$ cat config.mk
export PLATFORM = asap7
export DESIGN_NAME = instr_sequencer
export DESIGN_NICKNAME = d
export VERILOG_FILES = /design/src/rtl/instr_sequencer_pkg.sv /design/src/rtl/instr_branch_cond.sv /design/src/rtl/instr_sequencer.sv
export SDC_FILE = /design/constraint.sdc
export NUM_CORES = 1
export LEC_CHECK = 0
export ABC_AREA = 0
export BUFFER_PORTS_ARGS = -buffer_cell BUFx2_ASAP7_75t_R
export CAP_MARGIN = 20
export CORE_ASPECT_RATIO = 0.75
export CORE_MARGIN = 3
export CORE_UTILIZATION = 35
export CORNER = TC
export DETAILED_ROUTE_END_ITERATION = 10
export GPL_TIMING_DRIVEN = 0
export MAX_ROUTING_LAYER = M5
export PLACE_DENSITY_LB_ADDON = 0.15
export SYNTH_ARGS = -nofsm -noshare
export SYNTH_HDL_FRONTEND = slang
export SYNTH_SLANG_ARGS = --single-unit
export TNS_END_PERCENT = 10
$ cat constraint.sdc
# times in ps, capacitances in fF
create_clock -name CLK -period 400 [get_ports CLK]
set_input_delay 40 -clock CLK [delete_from_list [all_inputs] [get_ports CLK]]
set_output_delay 40 -clock CLK [all_outputs]
set_load 1 [all_outputs]
$ cat src/rtl/instr_sequencer_pkg.sv
// instr_sequencer_pkg: opcodes, sequencer states, instruction field positions and ALU operation encodings
package instr_sequencer_pkg;
    typedef enum logic [3:0] {
        OP_NOP    = 4'h0,
        OP_ADDSUB = 4'h1,
        OP_MUL    = 4'h2,
        OP_LOGIC  = 4'h3,
        OP_LSH    = 4'h4,
        OP_RSH    = 4'h5,
        OP_CMP    = 4'h6,
        OP_LDI    = 4'h7,
        OP_LD     = 4'h8,
        OP_ST     = 4'h9,
        OP_JMP    = 4'hA,
        OP_BR     = 4'hB,
        OP_ILL_C  = 4'hC,
        OP_ILL_D  = 4'hD,
        OP_ILL_E  = 4'hE,
        OP_HALT   = 4'hF
    } opcode_t;
    typedef enum logic [2:0] {
        S_FETCH,
        S_EXEC,
        S_FETCH2,
        S_LOAD,
        S_STORE,
        S_HALT
    } state_t;
    localparam int OPC_LSB = 12;
    localparam int RD_LSB  = 9;
    localparam int RS1_LSB = 6;
    localparam int RS2_LSB = 3;
    localparam int SUB_LSB = 0;
    localparam logic [6:0] OPN_BUS = 7'b1000000;
    // ALU opcodes 1..6 map to enable bit 6 plus one-hot bit (opcode-1)
    function automatic logic [6:0] alu_onehot(input opcode_t op);
        logic [3:0] idx;
        idx = op - 4'd1;
        return {1'b1, 6'b000001 << idx};
    endfunction
endpackage

$ cat src/rtl/instr_branch_cond.sv
// instr_branch_cond: maps the BR sub field and ALU status flags to a take-branch decision
module instr_branch_cond (
    input  logic [2:0] sub,
    input  logic [5:0] status,
    output logic       take
);
    logic [7:0] cond;
    assign cond = {~status[0], status, 1'b1};
    assign take = cond[sub];
endmodule

$ cat src/rtl/instr_sequencer.sv
// instr_sequencer: fetch/decode sequencer driving the ALU and a word-addressed memory
// JMP/BR are decoded only when INSTR_SEQ_BRANCH_EN is defined; otherwise they are illegal opcodes
module instr_sequencer
    import instr_sequencer_pkg::*;
#(
    parameter logic [15:0] RESET_PC = 16'h0000
) (
    input  logic        CLK,
    input  logic        RST_N,
    output logic [15:0] mem_addr,
    output logic        mem_rd,
    output logic        mem_wr,
    output logic [15:0] mem_wdata,
    input  logic [15:0] mem_rdata,
    input  logic        mem_ready,
    output logic [2:0]  operandIndex1,
    output logic [2:0]  operandIndex2,
    output logic [2:0]  resultsIndex,
    output logic [6:0]  operation,
    output logic [3:0]  params,
    output logic        readBus,
    output logic [15:0] din,
    input  logic [15:0] alu_dout,
    input  logic [5:0]  alu_status,
    output logic        halted,
    output logic        illegal_op
);
    state_t      state;
    opcode_t     op;
    logic [15:0] pc, instr, imm;
    logic        run, ext, take, is_alu, is_ext, is_bad, fetching, ldi_cyc, ld_done;

    assign op     = opcode_t'(instr[OPC_LSB +: 4]);
    assign is_alu = op inside {OP_ADDSUB, OP_MUL, OP_LOGIC, OP_LSH, OP_RSH, OP_CMP};
`ifdef INSTR_SEQ_BRANCH_EN
    assign is_ext = op inside {OP_LDI, OP_LD, OP_ST, OP_JMP, OP_BR};
    assign is_bad = op inside {OP_ILL_C, OP_ILL_D, OP_ILL_E};
`else
    assign is_ext = op inside {OP_LDI, OP_LD, OP_ST};
    assign is_bad = op inside {OP_JMP, OP_BR, OP_ILL_C, OP_ILL_D, OP_ILL_E};
`endif

    instr_branch_cond u_cond (
        .sub    (instr[SUB_LSB +: 3]),
        .status (alu_status),
        .take   (take)
    );

    // run holds off the first fetch until the cycle after reset release so outputs stay 0 in reset
    always_ff @(posedge CLK or negedge RST_N) begin
        if (!RST_N) begin
            state <= S_FETCH;
            pc    <= RESET_PC;
            instr <= 16'h0;
            imm   <= 16'h0;
            run   <= 1'b0;
            ext   <= 1'b0;
        end else begin
            run <= 1'b1;
            case (state)
                S_FETCH: if (run && mem_ready) begin
                    instr <= mem_rdata;
                    pc    <= pc + 16'd1;
                    ext   <= 1'b0;
                    state <= S_EXEC;
                end
                S_EXEC: state <= (!ext && op == OP_HALT) ? S_HALT :
                                 (!ext && is_ext) ? S_FETCH2 : S_FETCH;
                S_FETCH2: if (mem_ready) begin
                    imm   <= mem_rdata;
                    pc    <= (op == OP_JMP || (op == OP_BR && take)) ? mem_rdata : pc + 16'd1;
                    ext   <= 1'b1;
                    state <= op == OP_LDI ? S_EXEC :
                             op == OP_LD  ? S_LOAD :
                             op == OP_ST  ? S_STORE : S_FETCH;
                end
                S_LOAD, S_STORE: if (mem_ready) state <= S_FETCH;
                default: ;
            endcase
        end
    end

    // ext marks the LDI write-back pass through EXEC that follows the extension fetch
    assign fetching      = (state == S_FETCH && run) || state == S_FETCH2;
    assign ldi_cyc       = state == S_EXEC && ext;
    assign ld_done       = state == S_LOAD && mem_ready;
    assign mem_rd        = fetching || state == S_LOAD;
    assign mem_wr        = state == S_STORE;
    assign mem_addr      = fetching ? pc : (state == S_LOAD || state == S_STORE) ? imm : 16'h0;
    assign mem_wdata     = mem_wr ? alu_dout : 16'h0;
    assign readBus       = ldi_cyc || ld_done;
    assign operation     = (state == S_EXEC && !ext && is_alu) ? alu_onehot(op) :
                           readBus ? OPN_BUS : 7'h0;
    assign din           = ldi_cyc ? imm : ld_done ? mem_rdata : 16'h0;
    assign resultsIndex  = instr[RD_LSB +: 3];
    assign operandIndex1 = instr[RS1_LSB +: 3];
    assign operandIndex2 = instr[RS2_LSB +: 3];
    assign params        = {1'b0, instr[SUB_LSB +: 3]};
    assign halted        = state == S_HALT;
    assign illegal_op    = state == S_EXEC && !ext && is_bad;
endmodule
# Word level (Yosys, flattened, before mapping)
# Cells that the tools add are included.
# op_classes
n_addsub	2
reduce_logical	27
mux	25
order_cmp	1
bitwise_logic	1
n_eq_ne	23
shift	1
# ops
cell	n
two-way mux 16 bit	8
== test 4 bit (second input constant)	8
case mux 16 bit (2 select lines)	1
two-way mux 3 bit	7
adder 16 x 1 -> 16 bit (second input constant)	1
== test 4 x 3 -> 1 bit (second input constant)	4
two-way mux 7 bit	2
case mux 3 bit (4 select lines)	1
logical AND 1 bit	10
== test 4 x 2 -> 1 bit (second input constant)	2
== test 3 x 2 -> 1 bit (second input constant)	2
== test 3 bit (second input constant)	2
inequality test 2 bit (second input constant)	3
nonzero test 6 bit	1
<< shifter 1 x 4 -> 6 bit (first input constant)	1
logical OR 1 bit	5
nonzero test 5 bit	1
== test 4 x 1 -> 1 bit (second input constant)	1
< comparator 3 x 4 -> 1 bit (second input constant)	1
AND reduction 2 bit	2
AND reduction 4 bit	1
nonzero test 4 bit	1
subtractor 4 x 1 -> 4 bit (second input constant)	1
binary-select mux 1 bit (select 3 bit)	1
11 further kinds	13
# totals
register_bits	53
inputBits	41
word_cells	86

# Longest topological paths before layout
# Gate-level depths: netlist of run 1.
# logic_depth
word_depth	8
mapped_depth	9
ltp_nobuf	6

# Cells and area by module
# A second synthesis of run 1 with hierarchy kept.
# hier_totals
cells_unflattened	411
hier_area_um2	52.269
# modules_own_cells
mod	area_per_inst_um2	seq_area_each_um2	cells_per_inst	instances
instr_sequencer	51.088	20.091	397	1
instr_branch_cond	1.181	0.000	14	1

# Least setup slack after synthesis of run 1
# OpenSTA, ideal clock, no wires.
# synth_timing
path_kind	register to register
startpoint	reg pc[0]
endpoint	reg pc[15]
path_buffers	0
stages_incl_launch_ff	7
slack_ps	70.4
synth_period_minus_slack_ps	329.6
arrival_ps	309.8
cell_sequence	DFFASRHQNx1 OR4x1 OR5x2 OR3x1 OR3x1 NAND3x1 AND3x2
# synth_between
elab_chain_cells	4
word_cells_on_any_way	5
classes_between	add/sub (1); mux (4)
# synth_lines
item	line	rtl
start: declaration	instr_sequencer.sv:30	logic [15:0] pc, instr, imm;
start signal: assignment	instr_sequencer.sv:63	pc <= pc + 16'd1;
start signal: assignment	instr_sequencer.sv:71	pc <= (op == OP_JMP || (op == OP_BR && take)) ? mem_rdata : pc + 16'd1;
adder 16 x 1 -> 16 bit (*)	instr_sequencer.sv:63, instr_sequencer.sv:71	
two-way mux 16 bit	instr_sequencer.sv:71	
two-way mux 16 bit	instr_sequencer.sv:69	S_FETCH2: if (mem_ready) begin
case mux 16 bit (2 select lines) (*)	instr_sequencer.sv:60	case (state)
# Mark *: on every way between the ends. The rest lies on a longest branch, timed or not. The select of a mux whose other input is x is not followed.
# A chain may end at the register's enable or synchronous reset.

# Worst setup path in the final report of run 1
# layout_timing
startpoint	reg state[1]
endpoint	out mem_addr[14]
# layout_between
elab_chain_cells	4
word_cells_on_any_way	9
classes_between	eq/ne (3); mux (2); reduce/logical (4)
# layout_lines
item	line	rtl
start: declaration	instr_sequencer.sv:28	state_t state;
start signal: assignment	instr_sequencer.sv:67	S_EXEC: state <= (!ext && op == OP_HALT) ? S_HALT :
start signal: assignment	instr_sequencer.sv:73	state <= op == OP_LDI ? S_EXEC :
== test 3 x 2 -> 1 bit, or another cell as far along	instr_sequencer.sv:89	assign mem_addr = fetching ? pc : (state == S_LOAD || state == S_STORE) ? imm : 16'h0;
logical OR 1 bit / logical AND 1 bit (equally long branches)	instr_sequencer.sv:89, instr_sequencer.sv:84	
two-way mux 16 bit / logical OR 1 bit (equally long branches)	instr_sequencer.sv:89, instr_sequencer.sv:84	
two-way mux 16 bit (*)	instr_sequencer.sv:89	
end: declaration	instr_sequencer.sv:10	output logic [15:0] mem_addr,
# Mark *: on every way between the ends. The rest lies on a longest branch, timed or not.

==> results of run 1 <==
worst max-delay path, stage by stage (launching register included):
cell and delay, ps:
DFFASRHQNx1 60, BUFx2 35, AND2x2 28, BUFx2 31, AND2x2 29, AOI21x1 26, BUFx6f 33, OAI22x1 16
BUFx2 24
where the power goes:
group / internal [mW] / leakage (nW) / total [mW] / switching (mW)
clock network: 0.0277 / 0.969 / 0.0855 / 0.0577
logic: 0.307 / 40.5 / 0.634 / 0.326
registers: 0.247 / 9.14 / 0.317 / 0.0702
metal layers:
layer / wire length, um / vias to the layer above / GRT usage (%)
M3: 717 / 334 / 10.47
M5: 114 / 0 / 2.220
M6: 0 / 0 / -
M4: 221 / 87 / 2.779
M1: - / 1741 / -
M2: 631 / 2499 / 13.23
M7: 0 / - / -
kinds of logic after synthesis:
| logic type | Yosys count | share of synthesized area [%] |
|---|---|---|
| flip-flops | 53 | 37.99 |
| AND/OR/NAND/NOR | 134 | 23.38 |
| buffers and inverters | 96 | 10.97 |
| AO/OA/AOI/OAI | 126 | 27.49 |
| other | 2 | 0.1654 |
final timing paths:
| kind | from | end | slack [ps] | cells past startpoint |
|---|---|---|---|---|
| worst max-delay path | state[1] | mem_addr[14] | 16 | 8 |
| worst min-delay path | mem_rdata[7] | imm[7] | 1 | 2 |
| worst max register to register | pc[0] | pc[14] | 41 | 6 |
| worst min register to register | ext | ext | 60 | 1 |
| max in group asynchronous | RST_N | instr[2] | 322 | 1 |
| min in group asynchronous | RST_N | pc[2] | 16 | 1 |
timing repair:
action | in CTS | in global routing
endpoints found under the setup margin | 10 | 10
hold endpoints to repair | 9 | 6
setup buffers | 2 | 0
hold buffers | 6 | 4
gates resized for setup | 0 | 3
final cells by class:
| cell class | count | area, sq um |
|---|---|---|
| Fill cell | 774 | 77.59 |
| Multi-Input combinational cell | 260 | 26.90 |
| Sequential cell | 53 | 20.09 |
| Timing Repair Buffer | 124 | 9.069 |
| Buffer | 41 | 3.455 |
| Inverter | 55 | 2.406 |
| Tie cell | 55 | 2.406 |
| Tap cell | 76 | 2.216 |
| Clock buffer | 5 | 0.5103 |
| Clock inverter | 3 | 0.5103 |
cells in the final DEF (no fill, tap or decap), types with 4 or more instances in the layout:
master,instances
AOI22x1,6
OR3x1,17
BUFx4,5
OA211x2,9
OR2x2,4
OAI22x1,17
NOR2x1,28
AND5x1,4
INVx1,55
TIEHIx1,54
AOI21x1,4
AND4x1,10
NAND2x1,4
AND2x2,24
AO22x1,17
BUFx2,157
AO21x1,54
BUFx6f,5
AND3x1,31
DFFASRHQNx1,53
OA21x2,5
flip-flops by register name, indices dropped and copies added (netlist names):
signal  count
state       3
imm        16
ext         1
run         1
pc         16
instr      16
per-stage QoR:
stage	setup slack, ps	cell area, sq um
after floorplan	70.38	55.20
after global placement	45.55	65.58
after detailed placement	44.80	65.58
after CTS	3.778	67.21
after global routing	3.922	67.56
final	16.02	67.56
==> qor.txt, run 1 <==
gpl congestion - 0.5996
H-tree levels - 2
clock tree buffer depth - 2
FF+latch count, synth - 53
Syn Inst Count - 411
top-area cell type share of the netlist area - 37.99%
num rows - 38
core area - 145.2 sq um
Avg Cell Area, Syn - 0.1287 sq um
maxcap violations - 0
unrepaired setup endpoints after global routing - no
DR vias - 4661
hold_ws - 1.458 ps
Peak VDD IR - 0.003328 V
crit path max fanout - 10
Worst EP arrival - 344 ps
Critical Path Source Type - register
status - finished clean
top cells by count, synth - 55 x INVx1, 54 x AO21x1, 53 x DFFASRHQNx1
share of post-route cells with drive strength above 1 - 38.26%
synth top area cells - DFFASRHQNx1 38%, AO21x1 8.9%, AND3x1 5.1%
PD cells - 15340 nW/um^2
critical path required time - 360 ps
initial core utilization - 36.43%
Synth Warn # - 1
worst skew pair latency - 61 ps
hpwl dp - 1360 um
grt ovf - 0
clk sinks - 53
worst min-delay path category - in2reg
final core utilization - 46.54%
Final #Nets - 636
DRT antenna net count - 0
post-synthesis cell type count - 36
Post-synth top flop - DFFASRHQNx1
Critical Path Sink Type - primary output
Leakage - 50.61 nW
die height - 16.65 um
Finished Layout Cells - 672
Num CTS Buffers - 5
All-Layer GR Usage - 7.608%
root buf cell - BUFx4
total power - 1.037 mW
sequential area share after synthesis - 37.99%
placed instance count - 652
drt first-iter violations - 121
clk slew on worst S/H paths - 33 ps
final hold vios - 0
# setup viols final - 0
DRT Pass-1 Iters - 3
vias in the first global route - 4151
overall die area - 336.1 sq um
Die Wd - 20.19 um
PortBufs - 112
global-route wire length before repair - 2476 um
Syn-to-layout area delta - 27.76%
Post-Route Skew - 4.295 ps
CTS tree - built
DRT Wirelength - 1684 um
DR WL/cell - 2.506 um
pin count of the biggest net entering global routing - 54
# IOs - 114
Max Slew Vio Count - 0
CP Class - reg2out
DR vias/cell - 6.936
# DRC - 0
Peak Freq - 2604 MHz
share of synthesized flip-flops with an asynchronous set or reset - 100.0%
Synth area leader - DFFASRHQNx1
final setup TNS - 0 ps
count leader, synth - INVx1
Mapped Area - 52.88 sq um
fin crit period - 384.0 ps
Slew headroom - 16.51%
ANT cells - 0
measured slew at the worst slew-check pin - 267.2 ps
Final Cycle Share - 96.00%
Power figures use the tool's default switching activity.
==> run 2: changes to the inputs <==
clock period = 332 ps   (was 400 ps; I/O delays follow)
==> qor.txt, run 2 (synthesis results as in run 1) <==
die height - 16.65 um (unchanged)
post-route cell area - 71.76 sq um (was 67.56 sq um)
Critical-path top delay cell - DFFASRHQNx1 (unchanged)
CTS tree - built (unchanged)
gpl congestion - 0.5996 (unchanged)
Max Slew Vio Count - 0 (unchanged)
num rows - 38 (unchanged)
clk sinks - 53 (unchanged)
Critical Path Source Type - register (unchanged)
pin count of the biggest net entering global routing - 54 (unchanged)
overall die area - 336.1 sq um (unchanged)
Final #Nets - 666 (was 636)
Post-Route Skew - 4.427 ps (was 4.295 ps)
Internal - 0.7992 mW (was 0.5822 mW)
crit path max fanout - 5 (was 10)
setup slack at placement - -18.93 ps (was 44.80 ps)
Net Sw Frac - 41.96% (was 43.83%)
DR vias/cell - 6.923 (was 6.936)
Gate power share - 65.6% (was 61.1%)
DR WL/cell - 2.470 um (was 2.506 um)
core area - 145.2 sq um (unchanged)
hpwl dp - 1360 um (unchanged)
worst skew pair latency - 62 ps (was 61 ps)
worst path buffer plus inverter count - 3 (was 4)
register area - 20.09 sq um (unchanged)
final setup TNS - 0 ps (unchanged)
DRT antenna net count - 0 (unchanged)
final hold vios - 0 (unchanged)
Worst EP arrival - 294 ps (was 344 ps)
# DRC - 0 (unchanged)
DRT Pass-1 Iters - 4 (was 3)
Peak Freq - 3057 MHz
final core utilization - 49.44% (was 46.54%)
Slew headroom - 15.75% (was 16.51%)
unrepaired setup endpoints after global routing - yes (was no)
critical path required time - 299 ps (was 360 ps)
status - finished clean (unchanged)
root buf cell - BUFx4 (unchanged)
DR vias - 4860 (was 4661)
Final WS setup - 4.919 ps (was 16.02 ps)
Critical Path Sink Type - primary output (unchanged)
H-tree levels - 2 (unchanged)
Peak VDD IR - 0.004195 V (was 0.003328 V)
M2 WL - 641 um (was 631 um)
Syn-to-layout area delta - 35.70% (was 27.76%)
CP cell instances - BUFx6f, AND2x4, AND2x4, AOI21x1, BUFx3, OAI22x1, BUFx3 (was BUFx2, AND2x2, BUFx2, AND2x2, AOI21x1, BUFx6f, OAI22x1, BUFx2)
maxcap violations - 0 (unchanged)
most frequent cells in the layout - 142 x BUFx2, 54 x AO21x1, 54 x TIEHIx1, 53 x DFFASRHQNx1, 52 x INVx1 (was 157 x BUFx2, 55 x INVx1, 54 x AO21x1, 54 x TIEHIx1, 53 x DFFASRHQNx1)
PortBufs - 112 (unchanged)
Leakage - 58.21 nW (was 50.61 nW)
CP Class - reg2out (unchanged)
All-Layer GR Usage - 7.801% (was 7.608%)
grt ovf - 0 (unchanged)
Die Wd - 20.19 um (unchanged)
fin crit period - 327.1 ps
share of post-route cells with drive strength above 1 - 43.13% (was 38.26%)
DRT Wirelength - 1734 um (was 1684 um)
measured slew at the worst slew-check pin - 269.6 ps (was 267.2 ps)
# IOs - 114 (unchanged)
multi-input logic area - 27.40 sq um (was 26.90 sq um)
PD cells - 19190 nW/um^2 (was 15340 nW/um^2)
most common cell after layout, fill and taps aside - BUFx2 (unchanged)
largest registers - imm: 16 flops, instr: 16 flops, pc: 16 flops (unchanged)
# setup viols final - 0 (unchanged)
delay-heaviest family, CP - buffers and inverters (unchanged)
initial core utilization - 36.43% (unchanged)
fillcell total - 754 (was 774)
ANT cells - 0 (unchanged)
total power - 1.377 mW (was 1.037 mW)
M3 Routed Length - 758 um (was 717 um)
Final Cycle Share - 98.52%
worst min-delay path category - in2async (was in2reg)
Area after DPL - 65.58 sq um (unchanged)
clk slew on worst S/H paths - 32 ps (was 33 ps)
global-route wire length before repair - 2546 um (was 2476 um)
Worst path max stage delay - 65 ps (was 60 ps)
clock tree buffer depth - 2 (unchanged)
Clk pwr share - 7.5% (was 8.2%)
drt first-iter violations - 125 (was 121)
Num CTS Buffers - 5 (unchanged)
sequential share of power - 26.9% (was 30.6%)
P_sw - 0.5777 mW (was 0.4544 mW)
M4 WL - 226 um (was 221 um)
vias in the first global route - 4314 (was 4151)
-- run 2: routing by layer --
layer,global-route usage (%),part of all wire (%),vias to the layer above
M3,10.96,44,381
M6,-,0,0
M5,2.173,6.2,0
M4,2.664,13,86
M1,-,-,1801
M2,13.56,37,2592
M7,-,0,-
-- run 2: timing repair --
action,4_1_cts,5_1_grt
hold endpoints to repair,32,0
setup buffers,20,6
gates resized for setup,31,21
pin swaps,7,11
endpoints found under the setup margin,50,38
cloned,1,0
hold buffers,16,0
-- run 2: cell type report --
class	count	area share, %
flip-flops and latches	53	28.00
well taps	76	3.088
repair buffers	155	16.92
tie cells	55	3.352
inverters	55	3.413
clock inverters	3	0.7111
clock buffers	5	0.7111
plain buffers	40	5.628
multi-input cells	260	38.18
-- run 2: worst paths after layout --
path	from	endpoint	slack, ps	depth (start not counted)
hold reg to reg	ext	ext	61	1
max in group asynchronous	RST_N	instr[2]	261	1
hold / removal	RST_N	pc[2]	8	1
setup / recovery	state[1]	mem_addr[0]	5	7
min in group CLK	mem_ready	state[2]	9	3
setup reg to reg	state[0]	pc[14]	5	8
-- run 2: power groups by stage --
stage                     sequential (mW)  clock [mW]  combinational [mW]
after floorplan                     0.374           0               0.560
after global placement              0.387           0               0.755
after detailed placement            0.386           0               0.761
after CTS                           0.369       0.105               0.876
after global routing                0.375       0.110               0.952
final                               0.371       0.103               0.903
-- run 2: worst register-to-register path, stage by stage (launching register included) --
cell and delay, ps:
DFFASRHQNx1 77, BUFx3 32, NAND2x2 12, NOR2x1 24
AND4x2 51, OA21x2 36, BUFx6f 26, AND3x1 29
AO211x2 24
-- run 2: per-stage QoR --
step	cells	hold WS [ps]
2_1_floorplan	464	12.04
3_3_place_gp	652	61.56
3_5_place_dp	652	61.83
4_1_cts	696	5.890
5_1_grt	702	7.469
6_report	702	8.384
